### config.mk
export PLATFORM = ihp-sg13g2
export DESIGN_NAME = dct_quant
export DESIGN_NICKNAME = d
export VERILOG_FILES = /design/src/rtl/dct_quant.sv
export SDC_FILE = /design/constraint.sdc
export NUM_CORES = 2
export LEC_CHECK = 0
export ABC_AREA = 1
export BUFFER_PORTS_ARGS = -buffer_cell sg13g2_buf_2
export CAP_MARGIN = 10
export CELL_PAD_IN_SITES_DETAIL_PLACEMENT = 1
export CELL_PAD_IN_SITES_GLOBAL_PLACEMENT = 1
export CORE_UTILIZATION = 25
export DETAILED_ROUTE_END_ITERATION = 8
export GPL_TIMING_DRIVEN = 0
export PLACE_DENSITY = 0.44
export SLEW_MARGIN = 0
export SYNTH_ARGS = -nofsm -noshare
export SYNTH_HDL_FRONTEND = slang
export SYNTH_SLANG_ARGS = --single-unit
### constraint.sdc
create_clock -name clk -period 11 [get_ports clk]
set_clock_uncertainty 0.1 [all_clocks]
set_input_delay 1.65 -clock clk [delete_from_list [all_inputs] [get_ports clk]]
set_output_delay 1.65 -clock clk [all_outputs]
set_load 0.03 [all_outputs]
### src/rtl/dct_quant.sv
// dct_quant: two-stage reciprocal quantizer for 8-lane DCT rows.
// Define DCT_QUANT_TABLE_LOAD_EN for a frame-synchronous table load port.
module dct_quant #(
  parameter int W_I = 16,
  parameter int W_O = 12,
  parameter int W_R = 16
) (
  input  logic               clk,
  input  logic               rst_n,
  input  logic               in_valid,
  input  logic [8*W_I-1:0]   in_data,
  input  logic               in_eob,
  input  logic               in_sob,
  input  logic               in_sof,
`ifdef DCT_QUANT_TABLE_LOAD_EN
  input  logic               tbl_wr_en,
  input  logic [5:0]         tbl_wr_addr,
  input  logic [W_R-1:0]     tbl_wr_data,
`endif
  output logic               out_valid,
  output logic [8*W_O-1:0]   out_data,
  output logic               out_eob,
  output logic               out_sob,
  output logic               out_sof
);

  localparam int WP = W_I + W_R + 1;
  localparam int WS = WP + 1;

  localparam logic signed [WS-1:0] MAXV = WS'(2**(W_O-1) - 1);
  localparam logic signed [WS-1:0] MINV = WS'(-(2**(W_O-1)));
  localparam logic signed [WS-1:0] RND  = WS'(32768);

  localparam int QTAB [64] = '{
    16, 11, 10, 16, 24, 40, 51, 61,
    12, 12, 14, 19, 26, 58, 60, 55,
    14, 13, 16, 24, 40, 57, 69, 56,
    14, 17, 22, 29, 51, 87, 80, 62,
    18, 22, 37, 56, 68,109,103, 77,
    24, 35, 55, 64, 81,104,113, 92,
    49, 64, 78, 87,103,121,120,101,
    72, 92, 95, 98,112,100,103, 99
  };

  // Q=1 would need 65536, which does not fit; saturate to all-ones.
  function automatic logic [W_R-1:0] recip(int q);
    if (q == 1) return '1;
    return W_R'((131072 + q) / (2 * q));
  endfunction

  logic [W_R-1:0] def_tbl [64];
  logic [W_R-1:0] tbl [64];

  for (genvar g = 0; g < 64; g++) begin : g_def
    assign def_tbl[g] = recip(QTAB[g]);
  end

`ifdef DCT_QUANT_TABLE_LOAD_EN
  logic [W_R-1:0] sh_q  [64];
  logic [W_R-1:0] act_q [64];
  logic           sof_cp;

  assign sof_cp = in_valid & in_sof;

  // The sof beat already sees the shadow contents.
  always_comb begin
    for (int k = 0; k < 64; k++) begin
      tbl[k] = sof_cp ? sh_q[k] : act_q[k];
    end
  end

  always_ff @(posedge clk) begin
    if (!rst_n) begin
      for (int k = 0; k < 64; k++) begin
        sh_q[k]  <= def_tbl[k];
        act_q[k] <= def_tbl[k];
      end
    end else begin
      if (sof_cp) begin
        for (int k = 0; k < 64; k++) begin
          act_q[k] <= sh_q[k];
        end
      end
      if (tbl_wr_en) begin
        sh_q[tbl_wr_addr] <= tbl_wr_data;
      end
    end
  end
`else
  always_comb begin
    for (int k = 0; k < 64; k++) begin
      tbl[k] = def_tbl[k];
    end
  end
`endif

  logic [2:0] row_cnt_q, row_cnt_d, row;

  assign row = in_sob ? 3'd0 : row_cnt_q;

  always_comb begin
    row_cnt_d = row_cnt_q;
    if (in_valid) row_cnt_d = row + 3'd1;
  end

  logic signed [WP-1:0] prod_d [8];
  logic signed [WP-1:0] prod_q [8];
  logic                 v1_q;
  logic [2:0]           c1_q;

  always_comb begin
    for (int i = 0; i < 8; i++) begin
      prod_d[i] = WP'($signed(in_data[i*W_I +: W_I]))
                * WP'($signed({1'b0, tbl[{row, 3'(i)}]}));
    end
  end

  logic signed [WS-1:0] sum [8];
  logic signed [WS-1:0] shr [8];
  logic [8*W_O-1:0]     data_d;

  // Round half up, then clamp to the output range.
  always_comb begin
    data_d = '0;
    for (int i = 0; i < 8; i++) begin
      sum[i] = WS'(prod_q[i]) + RND;
      shr[i] = sum[i] >>> 16;
      if (shr[i] > MAXV) begin
        data_d[i*W_O +: W_O] = MAXV[W_O-1:0];
      end else if (shr[i] < MINV) begin
        data_d[i*W_O +: W_O] = MINV[W_O-1:0];
      end else begin
        data_d[i*W_O +: W_O] = shr[i][W_O-1:0];
      end
    end
  end

  logic               v2_q;
  logic [2:0]         c2_q;
  logic [8*W_O-1:0]   data_q;

  always_ff @(posedge clk) begin
    if (!rst_n) begin
      row_cnt_q <= '0;
      v1_q      <= 1'b0;
      c1_q      <= '0;
      v2_q      <= 1'b0;
      c2_q      <= '0;
      data_q    <= '0;
      for (int i = 0; i < 8; i++) prod_q[i] <= '0;
    end else begin
      row_cnt_q <= row_cnt_d;
      v1_q      <= in_valid;
      c1_q      <= {in_sof, in_sob, in_eob};
      v2_q      <= v1_q;
      c2_q      <= c1_q;
      data_q    <= data_d;
      for (int i = 0; i < 8; i++) prod_q[i] <= prod_d[i];
    end
  end

  assign out_valid = v2_q;
  assign out_data  = v2_q ? data_q : '0;
  assign out_eob   = v2_q & c2_q[0];
  assign out_sob   = v2_q & c2_q[1];
  assign out_sof   = v2_q & c2_q[2];

endmodule
### ihp-sg13g2_excerpts/config.mk
# Excerpt of ihp-sg13g2/config.mk
# A value set with ?= is a default, which the design's own settings replace.
export DONT_USE_CELLS += \
sg13g2_lgcp_1 \
sg13g2_sighold \
sg13g2_slgcp_1 \
sg13g2_dfrbp_2
export IO_PLACER_V ?= Metal2
export IO_PLACER_H ?= Metal3
export MIN_ROUTING_LAYER    ?= Metal2
export MAX_ROUTING_LAYER    ?= Metal5
### ihp-sg13g2_excerpts/tech.lef
# Excerpt of ihp-sg13g2/lef/sg13g2_tech.lef
LAYER Metal2
  TYPE ROUTING ;
  DIRECTION VERTICAL ;
  PITCH 0.48 ;
  WIDTH 0.20 ;
END Metal2
LAYER Metal3
  TYPE ROUTING ;
  DIRECTION HORIZONTAL ;
  PITCH 0.42 ;
  WIDTH 0.20 ;
END Metal3
LAYER Metal4
  TYPE ROUTING ;
  DIRECTION VERTICAL ;
  PITCH 0.48 ;
  WIDTH 0.20 ;
END Metal4
LAYER Metal5
  TYPE ROUTING ;
  DIRECTION HORIZONTAL ;
  PITCH 0.42 ;
  WIDTH 0.20 ;
END Metal5
# Excerpt of ihp-sg13g2/lef/sg13g2_stdcell.lef
SITE CoreSite
  CLASS CORE ;
  SIZE 0.48 BY 3.78 ;
END CoreSite
### ihp-sg13g2_excerpts/setRC.tcl
# Excerpt of ihp-sg13g2/setRC.tcl
# kohm/um and pF/um, for estimates until the routed wires are extracted.
set_layer_rc -layer Metal2 -resistance 2.53519E-03 -capacitance 1.69121E-04
set_layer_rc -layer Metal3 -resistance 1.54329E-03 -capacitance 1.82832E-04
set_layer_rc -layer Metal4 -resistance 6.31424E-04 -capacitance 1.66454E-04
set_layer_rc -layer Metal5 -resistance 6.84051E-04 -capacitance 8.57431E-05
set_wire_rc -signal -resistance 2.07259E-03 -capacitance 1.73072E-04
set_wire_rc -clock -resistance 2.48603E-03 -capacitance 1.44812E-04
### ihp-sg13g2_excerpts/cells.lib
/* Excerpt of the cell library that the flow read, with its values unchanged. Cells: for some kinds
   of gate, the type with the most total area after synthesis. It also covers part of the worst
   setup path after synthesis. Some of that path's arcs have their delay table, with only the index
   points near the path's slews and loads. Of an arc's conditions, only those that set its delay on
   the path are kept. The other tables are samples, cut to their first index points. Everything else
   is left out. */
/* ihp-sg13g2/lib/sg13g2_stdcell_typ_1p20V_25C.lib */
library (sg13g2_stdcell_typ_1p20V_25C) {
  delay_model : table_lookup;
  capacitive_load_unit (1,pf);
  leakage_power_unit : "1pW";
  time_unit : "1ns";
  voltage_unit : "1V";
  nom_temperature : 25;
  nom_voltage : 1.2;
  operating_conditions (sg13g2_stdcell_typ_1p20V_25C) {
    process : 1;
    temperature : 25;
    voltage : 1.2;
  }
  power_lut_template (POWER_7x7ds1) {
    variable_1 : input_transition_time;
    variable_2 : total_output_net_capacitance;
  }
  lu_table_template (TIMING_DELAY_7x7ds1) {
    variable_1 : input_net_transition;
    variable_2 : total_output_net_capacitance;
  }
  cell (sg13g2_buf_16) {
    area : 45.36;
    pin (X) {
      direction : "output";
      function : "A";
      timing () {
        related_pin : "A";
        timing_sense : positive_unate;
        timing_type : combinational;
        cell_fall (TIMING_DELAY_7x7ds1) {
          index_1 ("0.0186, 0.0966");
          index_2 ("0.001, 0.3744, 0.624");
          values ( \
            "0.0631229, 0.12956, 0.165312", \
            "0.100157, 0.167888, 0.203552" \
          );
        }
      }
    }
    pin (A) {
      direction : "input";
      capacitance : 0.0170499;
    }
  }
  cell (sg13g2_inv_8) {
    area : 18.144;
    pin (Y) {
      direction : "output";
      function : "!(A)";
      timing () {
        related_pin : "A";
        timing_sense : negative_unate;
        timing_type : combinational;
        cell_fall (TIMING_DELAY_7x7ds1) {
          index_1 ("0.0186, 0.0966");
          index_2 ("0.001, 0.1872");
          values ( \
            "0.0159371, 0.0723144", \
            "0.0310848, 0.117886" \
          );
        }
      }
    }
    pin (A) {
      direction : "input";
      capacitance : 0.0224507;
    }
  }
  cell (sg13g2_nand2_1) {
    area : 7.2576;
    cell_leakage_power : 81.2456;
    pin (Y) {
      direction : "output";
      function : "!(A*B)";
      internal_power () {
        related_pin : "B";
        rise_power (POWER_7x7ds1) {
          index_1 ("0.0186, 0.0966, 0.174");
          index_2 ("0.001, 0.0234");
          values ( \
            "0.00191815, 0.00206323", \
            "0.00176814, 0.00192937", \
            "0.00188254, 0.00186873" \
          );
        }
      }
    }
    pin (A) {
      direction : "input";
      capacitance : 0.00288593;
    }
    pin (B) {
      direction : "input";
      capacitance : 0.00297812;
    }
  }
  cell (sg13g2_nand2_2) {
    area : 10.8864;
    pin (Y) {
      direction : "output";
      function : "!(A*B)";
      timing () {
        related_pin : "B";
        timing_sense : negative_unate;
        timing_type : combinational;
        cell_fall (TIMING_DELAY_7x7ds1) {
          index_1 ("0.0186, 0.0966");
          index_2 ("0.001, 0.0468");
          values ( \
            "0.0335398, 0.133185", \
            "0.0573555, 0.170153" \
          );
        }
      }
    }
    pin (A) {
      direction : "input";
      capacitance : 0.00559162;
    }
    pin (B) {
      direction : "input";
      capacitance : 0.00571313;
    }
  }
  cell (sg13g2_nor2_1) {
    area : 7.2576;
    cell_leakage_power : 82.9235;
    pin (Y) {
      direction : "output";
      function : "!(A+B)";
    }
    pin (A) {
      direction : "input";
      capacitance : 0.00304068;
    }
    pin (B) {
      direction : "input";
      capacitance : 0.00291906;
    }
  }
  cell (sg13g2_nor2_2) {
    area : 10.8864;
    pin (Y) {
      direction : "output";
      function : "!(A+B)";
      timing () {
        related_pin : "B";
        timing_sense : negative_unate;
        timing_type : combinational;
        cell_fall (TIMING_DELAY_7x7ds1) {
          index_1 ("0.0186, 0.0966");
          index_2 ("0.001, 0.0234");
          values ( \
            "0.0197571, 0.0476104", \
            "0.0386333, 0.0870498" \
          );
        }
      }
    }
    pin (A) {
      direction : "input";
      capacitance : 0.00580332;
    }
    pin (B) {
      direction : "input";
      capacitance : 0.00560432;
    }
  }
  cell (sg13g2_o21ai_1) {
    area : 9.072;
    pin (Y) {
      direction : "output";
      function : "!((A1+A2)*B1)";
      timing () {
        related_pin : "A2";
        timing_sense : negative_unate;
        timing_type : combinational;
        cell_fall (TIMING_DELAY_7x7ds1) {
          index_1 ("0.0186, 0.0966, 0.174");
          index_2 ("0.001, 0.0234");
          values ( \
            "0.0393224, 0.133673", \
            "0.0625656, 0.168741", \
            "0.0752713, 0.197652" \
          );
        }
      }
    }
    pin (A1) {
      direction : "input";
      capacitance : 0.00337155;
    }
    pin (A2) {
      direction : "input";
      capacitance : 0.0033406;
    }
    pin (B1) {
      direction : "input";
      capacitance : 0.00320963;
    }
  }
  cell (sg13g2_xnor2_1) {
    area : 14.5152;
    cell_leakage_power : 194.767;
    pin (Y) {
      direction : "output";
      function : "!(A^B)";
      internal_power () {
        related_pin : "B";
        rise_power (POWER_7x7ds1) {
          index_1 ("0.0186, 0.0966, 0.174");
          index_2 ("0.001, 0.0234, 0.039");
          values ( \
            "0.00795466, 0.0079216, 0.00774113", \
            "0.00761747, 0.00777512, 0.00773681", \
            "0.00762305, 0.00778906, 0.00773407" \
          );
        }
      }
    }
    pin (A) {
      direction : "input";
      capacitance : 0.00562179;
    }
    pin (B) {
      direction : "input";
      capacitance : 0.00508831;
    }
  }
  cell (sg13g2_xor2_1) {
    area : 14.5152;
    pin (X) {
      direction : "output";
      function : "(A^B)";
      timing () {
        related_pin : "B";
        timing_sense : positive_unate;
        timing_type : combinational;
        when : "!A";
        cell_fall (TIMING_DELAY_7x7ds1) {
          index_1 ("0.0186, 0.0966, 0.174");
          index_2 ("0.001, 0.0234, 0.039");
          values ( \
            "0.0809645, 0.141876, 0.177067", \
            "0.112178, 0.174534, 0.210026", \
            "0.133433, 0.197358, 0.233275" \
          );
        }
      }
    }
    pin (A) {
      direction : "input";
      capacitance : 0.00574527;
    }
    pin (B) {
      direction : "input";
      capacitance : 0.00513561;
    }
  }
}
# The excerpt's cells in the synthesized netlist
# synth_cells_by_type
cell_type	n	total_area_um2
xnor2_1	1222	17737.6
nand2_1	2129	15451.4
xor2_1	809	11742.8
nor2_1	1534	11133.2
o21ai_1	389	3529.0
nand2_2	231	2514.8
nor2_2	106	1154.0
buf_16	13	589.7
inv_8	8	145.2
types not in the excerpt (31)	5052	51959.9
total	11493	115957.4

# Slew, load and delay along the worst setup path after synthesis
# Ideal clock, no wire load.
# synth_launch
path_kind	input-to-reg
input_arrival_ns	1.6500
# synth_arcs
cell_type	arc	edge_in_out	in_slew_ns	load_pF	cell_delay_ns	t_out_ns
buf_16	A to X	rise to rise	0.0000	0.0432	0.0553	1.7053
inv_8	A to Y	rise to fall	0.0239	0.0194	0.0227	1.7281
nand2_2	A to Y	fall to rise	0.0148	0.0087	0.0305	1.7586
buf_8	A to X	rise to rise	0.0322	0.0293	0.0736	1.8321
buf_16	A to X	rise to rise	0.0286	0.0453	0.0696	1.9017
nor2_2	B to Y	rise to fall	0.0256	0.0084	0.0313	1.9330
buf_8	A to X	fall to fall	0.0262	0.0169	0.0722	2.0053
nor2_1	B to Y	fall to rise	0.0222	0.0087	0.0823	2.0876
buf_8	A to X	rise to rise	0.0909	0.0235	0.0998	2.1874
nand2_2	B to Y	rise to fall	0.0285	0.0084	0.0530	2.2404
buf_8	A to X	fall to fall	0.0393	0.0430	0.0878	2.3282
buf_16	A to X	fall to fall	0.0322	0.0425	0.0770	2.4051
[... 13 more ...]	--	--	--	--	--	--
xor2_1	A to X	rise to rise	0.1032	0.0029	0.1222	4.0844
inv_1	A to Y	rise to fall	0.0584	0.0057	0.0437	4.1281
nor2_1	B to Y	fall to rise	0.0313	0.0093	0.0892	4.2173
nand2b_1	A_N to Y	rise to rise	0.0972	0.0039	0.0940	4.3113
buf_4	A to X	rise to rise	0.0362	0.0154	0.0921	4.4034
nor2_1	B to Y	rise to fall	0.0335	0.0112	0.0517	4.4551
inv_1	A to Y	fall to rise	0.0552	0.0035	0.0381	4.4932
o21ai_1	A2 to Y	rise to fall	0.0301	0.0060	0.0642	4.5574
a221oi_1	B1 to Y	fall to rise	0.0662	0.0029	0.1291	4.6865
nand2_1	A to Y	rise to fall	0.1068	0.0050	0.0756	4.7621
xor2_1	B to X	fall to fall	0.0564	0.0028	0.1012	4.8632
nor2_1	B to Y	fall to rise	0.0447	0.0014	0.0456	4.9088
# synth_path_end
arrival_time_ns	4.9088
t_required_ns	10.7778
setup_slack_ns	5.8690

==> summary.txt <==
end-of-flow core utilization: 0.265
Yosys warning count: 1
Routed Antenna Nets: 0
failing checks: fanout limit
Compound-Gate Fraction of Synth Area: 0.121
Clock transition at path regs: 0.03 ns
worst slack, placed: 2.39 ns
core area: 461000 µm²
RSZ-0062 raised after global routing: no
crit path kind: primary input to flop
Layout Nets: 12200
# Taps: 0
P_sw: 6470 µW
worst rel slew slack: 0.674
share of cells above drive strength 1: 0.0726
total leakage power: 20.4 µW
Clock power frac: 0.059
crit-path leading delay family: buffers and inverters
# setup viols final: 0
Max Root-Sink Buffers: 3
leading area contributor after synthesis: xnor2_1
Pre-Repair DR Iteration Count: 5
CP max-delay cell: buf_1
total grt overflow: 0
Routability Congestion: 0.470
switch share: 0.524
Max stage delay on crit path: 0.34 ns
first-pass GRT wire length: 577 mm
Cells after Synth: 11500
simple-gate share of the synthesized area: 0.413
TritonCTS clock tree: built
XOR/XNOR share of the synthesized area: 0.254
Post-CTS Setup Inserts: 0
main combinational cell family by area after synthesis: simple AND/OR/NAND/NOR gates
Synth area leaders: xnor2_1 (15%), nand2_1 (13%), xor2_1 (10%)
latest clock arrival within the worst-skew pair: 0.31 ns
DP Area: 120000 µm²
Area Growth Syn to Fin: 5.09%
# DRC: 0
number of global-route vias before repair: 72400
Die Area: 513000 µm²
I/O Buffers: 115
Flop pwr share: 0.121
TritonCTS Buffers: 32
maximum vdd ir drop: 4.77 mV
final number of max-transition violations: 0
top-count cell post-synth: nand2_1
via count: 69200
MaxCap Viol Count: 0
fin crit period: 7.91 ns
Final Total Pwr: 12300 µW
top cell type's share of synthesized area: 0.153
die extent in y: 716 µm
clock sink total: 211
outcome: finished with violations
Post-synth top cells: nand2_1 (2129), nor2_1 (1534), inv_1 (1240), xnor2_1 (1222), a21oi_1 (852)
Final Instance Area: 122000 µm²
Initial Util: 0.252
Setup crit end kind: flop
Critical path buffers and inverters: 17
max-fanout violation count: 2
synthesized area per cell: 10.1 µm²
Comb pwr share: 0.819
post-synthesis register bit count: 211
Site Rows: 179
vias per cell: 5.72
fin worst setup slack: 3.09 ns
I/O pin count: 234
hold_buf cts: 0
reg2reg setup slack: 4.19 ns
Min-Delay Path Class: flop to flop
DR iter-0 viols: 3028
Slew @ Worst Pin: 0.818 ns
Final period util: 0.719
crit path max fanout: 8
Netlist Area Pre-Place: 116000 µm²
Worst Path Required: 11.03 ns
internal cell power: 5850 µW
post-synthesis cell type count: 40
setup TNS: 0 ns
startpoint types: primary input
critical path arrival: 7.95 ns
mux share of post-synthesis cell area: 0
final wirelength: 412 mm
root buf cell: buf_16
PostCTS Resize Cnt: 0
fmax: 0.126 GHz
hpwl dp: 366 mm
Die Wd: 716 µm
largest net degree at the start of global routing: 9
Total Routing Usage GR: 0.101
CTS H-tree lvls: 2
initial antenna violation count: 39
Seq/Total Area, Yosys: 0.0891
Synth Flop Type: dfrbpq_1
Hold Violations, Final: 0
power per cell area: 101 nW/µm²
WL/cell: 34.0 µm
power by group through the flow:
stage | combinational (µW) | sequential [µW] | clock [µW]
floorplan | 8030 | 1490 | 0
finish | 10100 | 1500 | 732
global route | 11500 | 1510 | 763
detailed placement | 10200 | 1510 | 0
CTS | 10300 | 1500 | 728
global placement | 10000 | 1510 | 0
stage by stage:
stage               instances  hold slack [ns]
finish                  12100            0.152
global route            12100            0.127
CTS                     12100            0.131
detailed placement      12100            0.150
global placement        11800            0.144
floorplan               11700            0.141
cells in the final DEF (no fill, tap or decap), drive strengths merged:
cell,instances
dlygate4sd2,1
nor3,101
and4,2
and2,172
nand4,29
nor2b,496
nor2,1640
buf,978
inv,1306
xnor2,1222
nand3b,58
a21o,97
a221oi,5
nand2b,424
dfrbpq,211
antennanp,10
xor2,809
nand3,526
nand2,2360
a21oi,864
nor4,13
tiehi,211
o21ai,389
and3,12
a22oi,119
or2,52
logic make-up after synthesis:
group                     count (synthesis)
buffers and inverters                  1891
AOI/OAI and AO/OA                      1474
DFF                                     211
and+or+nand+nor                        5885
other                                     1
xor gates and xnor gates               2031
worst register-to-register path: cells and delay by family (launching register included):
family | cells | stage delay (ns)
AO/OA/AOI/OAI | 2 | 0.36
XOR/XNOR | 7 | 1.29
buffers and inverters | 18 | 2.99
flip-flops | 1 | 0.20
AND/OR/NAND/NOR | 17 | 1.68
state kept, by name, indices dropped and copies added (netlist names):
| name | count |
|---|---|
| prod_q | 104 |
| c1_q | 3 |
| row_cnt_q | 3 |
| out_valid | 1 |
| v1_q | 1 |
| c2_q | 3 |
| data_q | 96 |
routing by layer:
layer | global-route usage | vias up | share of wire | wire, µm
Metal3 | 0.180 | 937 | 0.48 | 199000
Metal2 | 0.222 | 31800 | 0.49 | 202000
Metal5 | 0.000131 | - | 0.0013 | 515
Metal1 | - | 36500 | - | -
Metal4 | 0.00208 | 47 | 0.024 | 9780
cell type report:
class | count | area (µm²)
clock inverters | 4 | 23.6
repair buffers | 357 | 2800
tie cells | 211 | 1530
multi-input cells | 9390 | 91400
plain buffers | 589 | 6890
clock buffers | 33 | 1500
inverters | 1302 | 7360
diodes | 10 | 54.4
flip-flops and latches | 211 | 10300
fillers | 37000 | 339000
final timing paths:
kind / start / to / cells after the start
worst max-delay path: in_sob / prod_q[0][92] / 43
worst min-delay path: v1_q / out_valid / 2
worst max register to register: row_cnt_q[2] / prod_q[0][92] / 44
worst min register to register: v1_q / out_valid / 2
(Power assumes the default switching activity.)
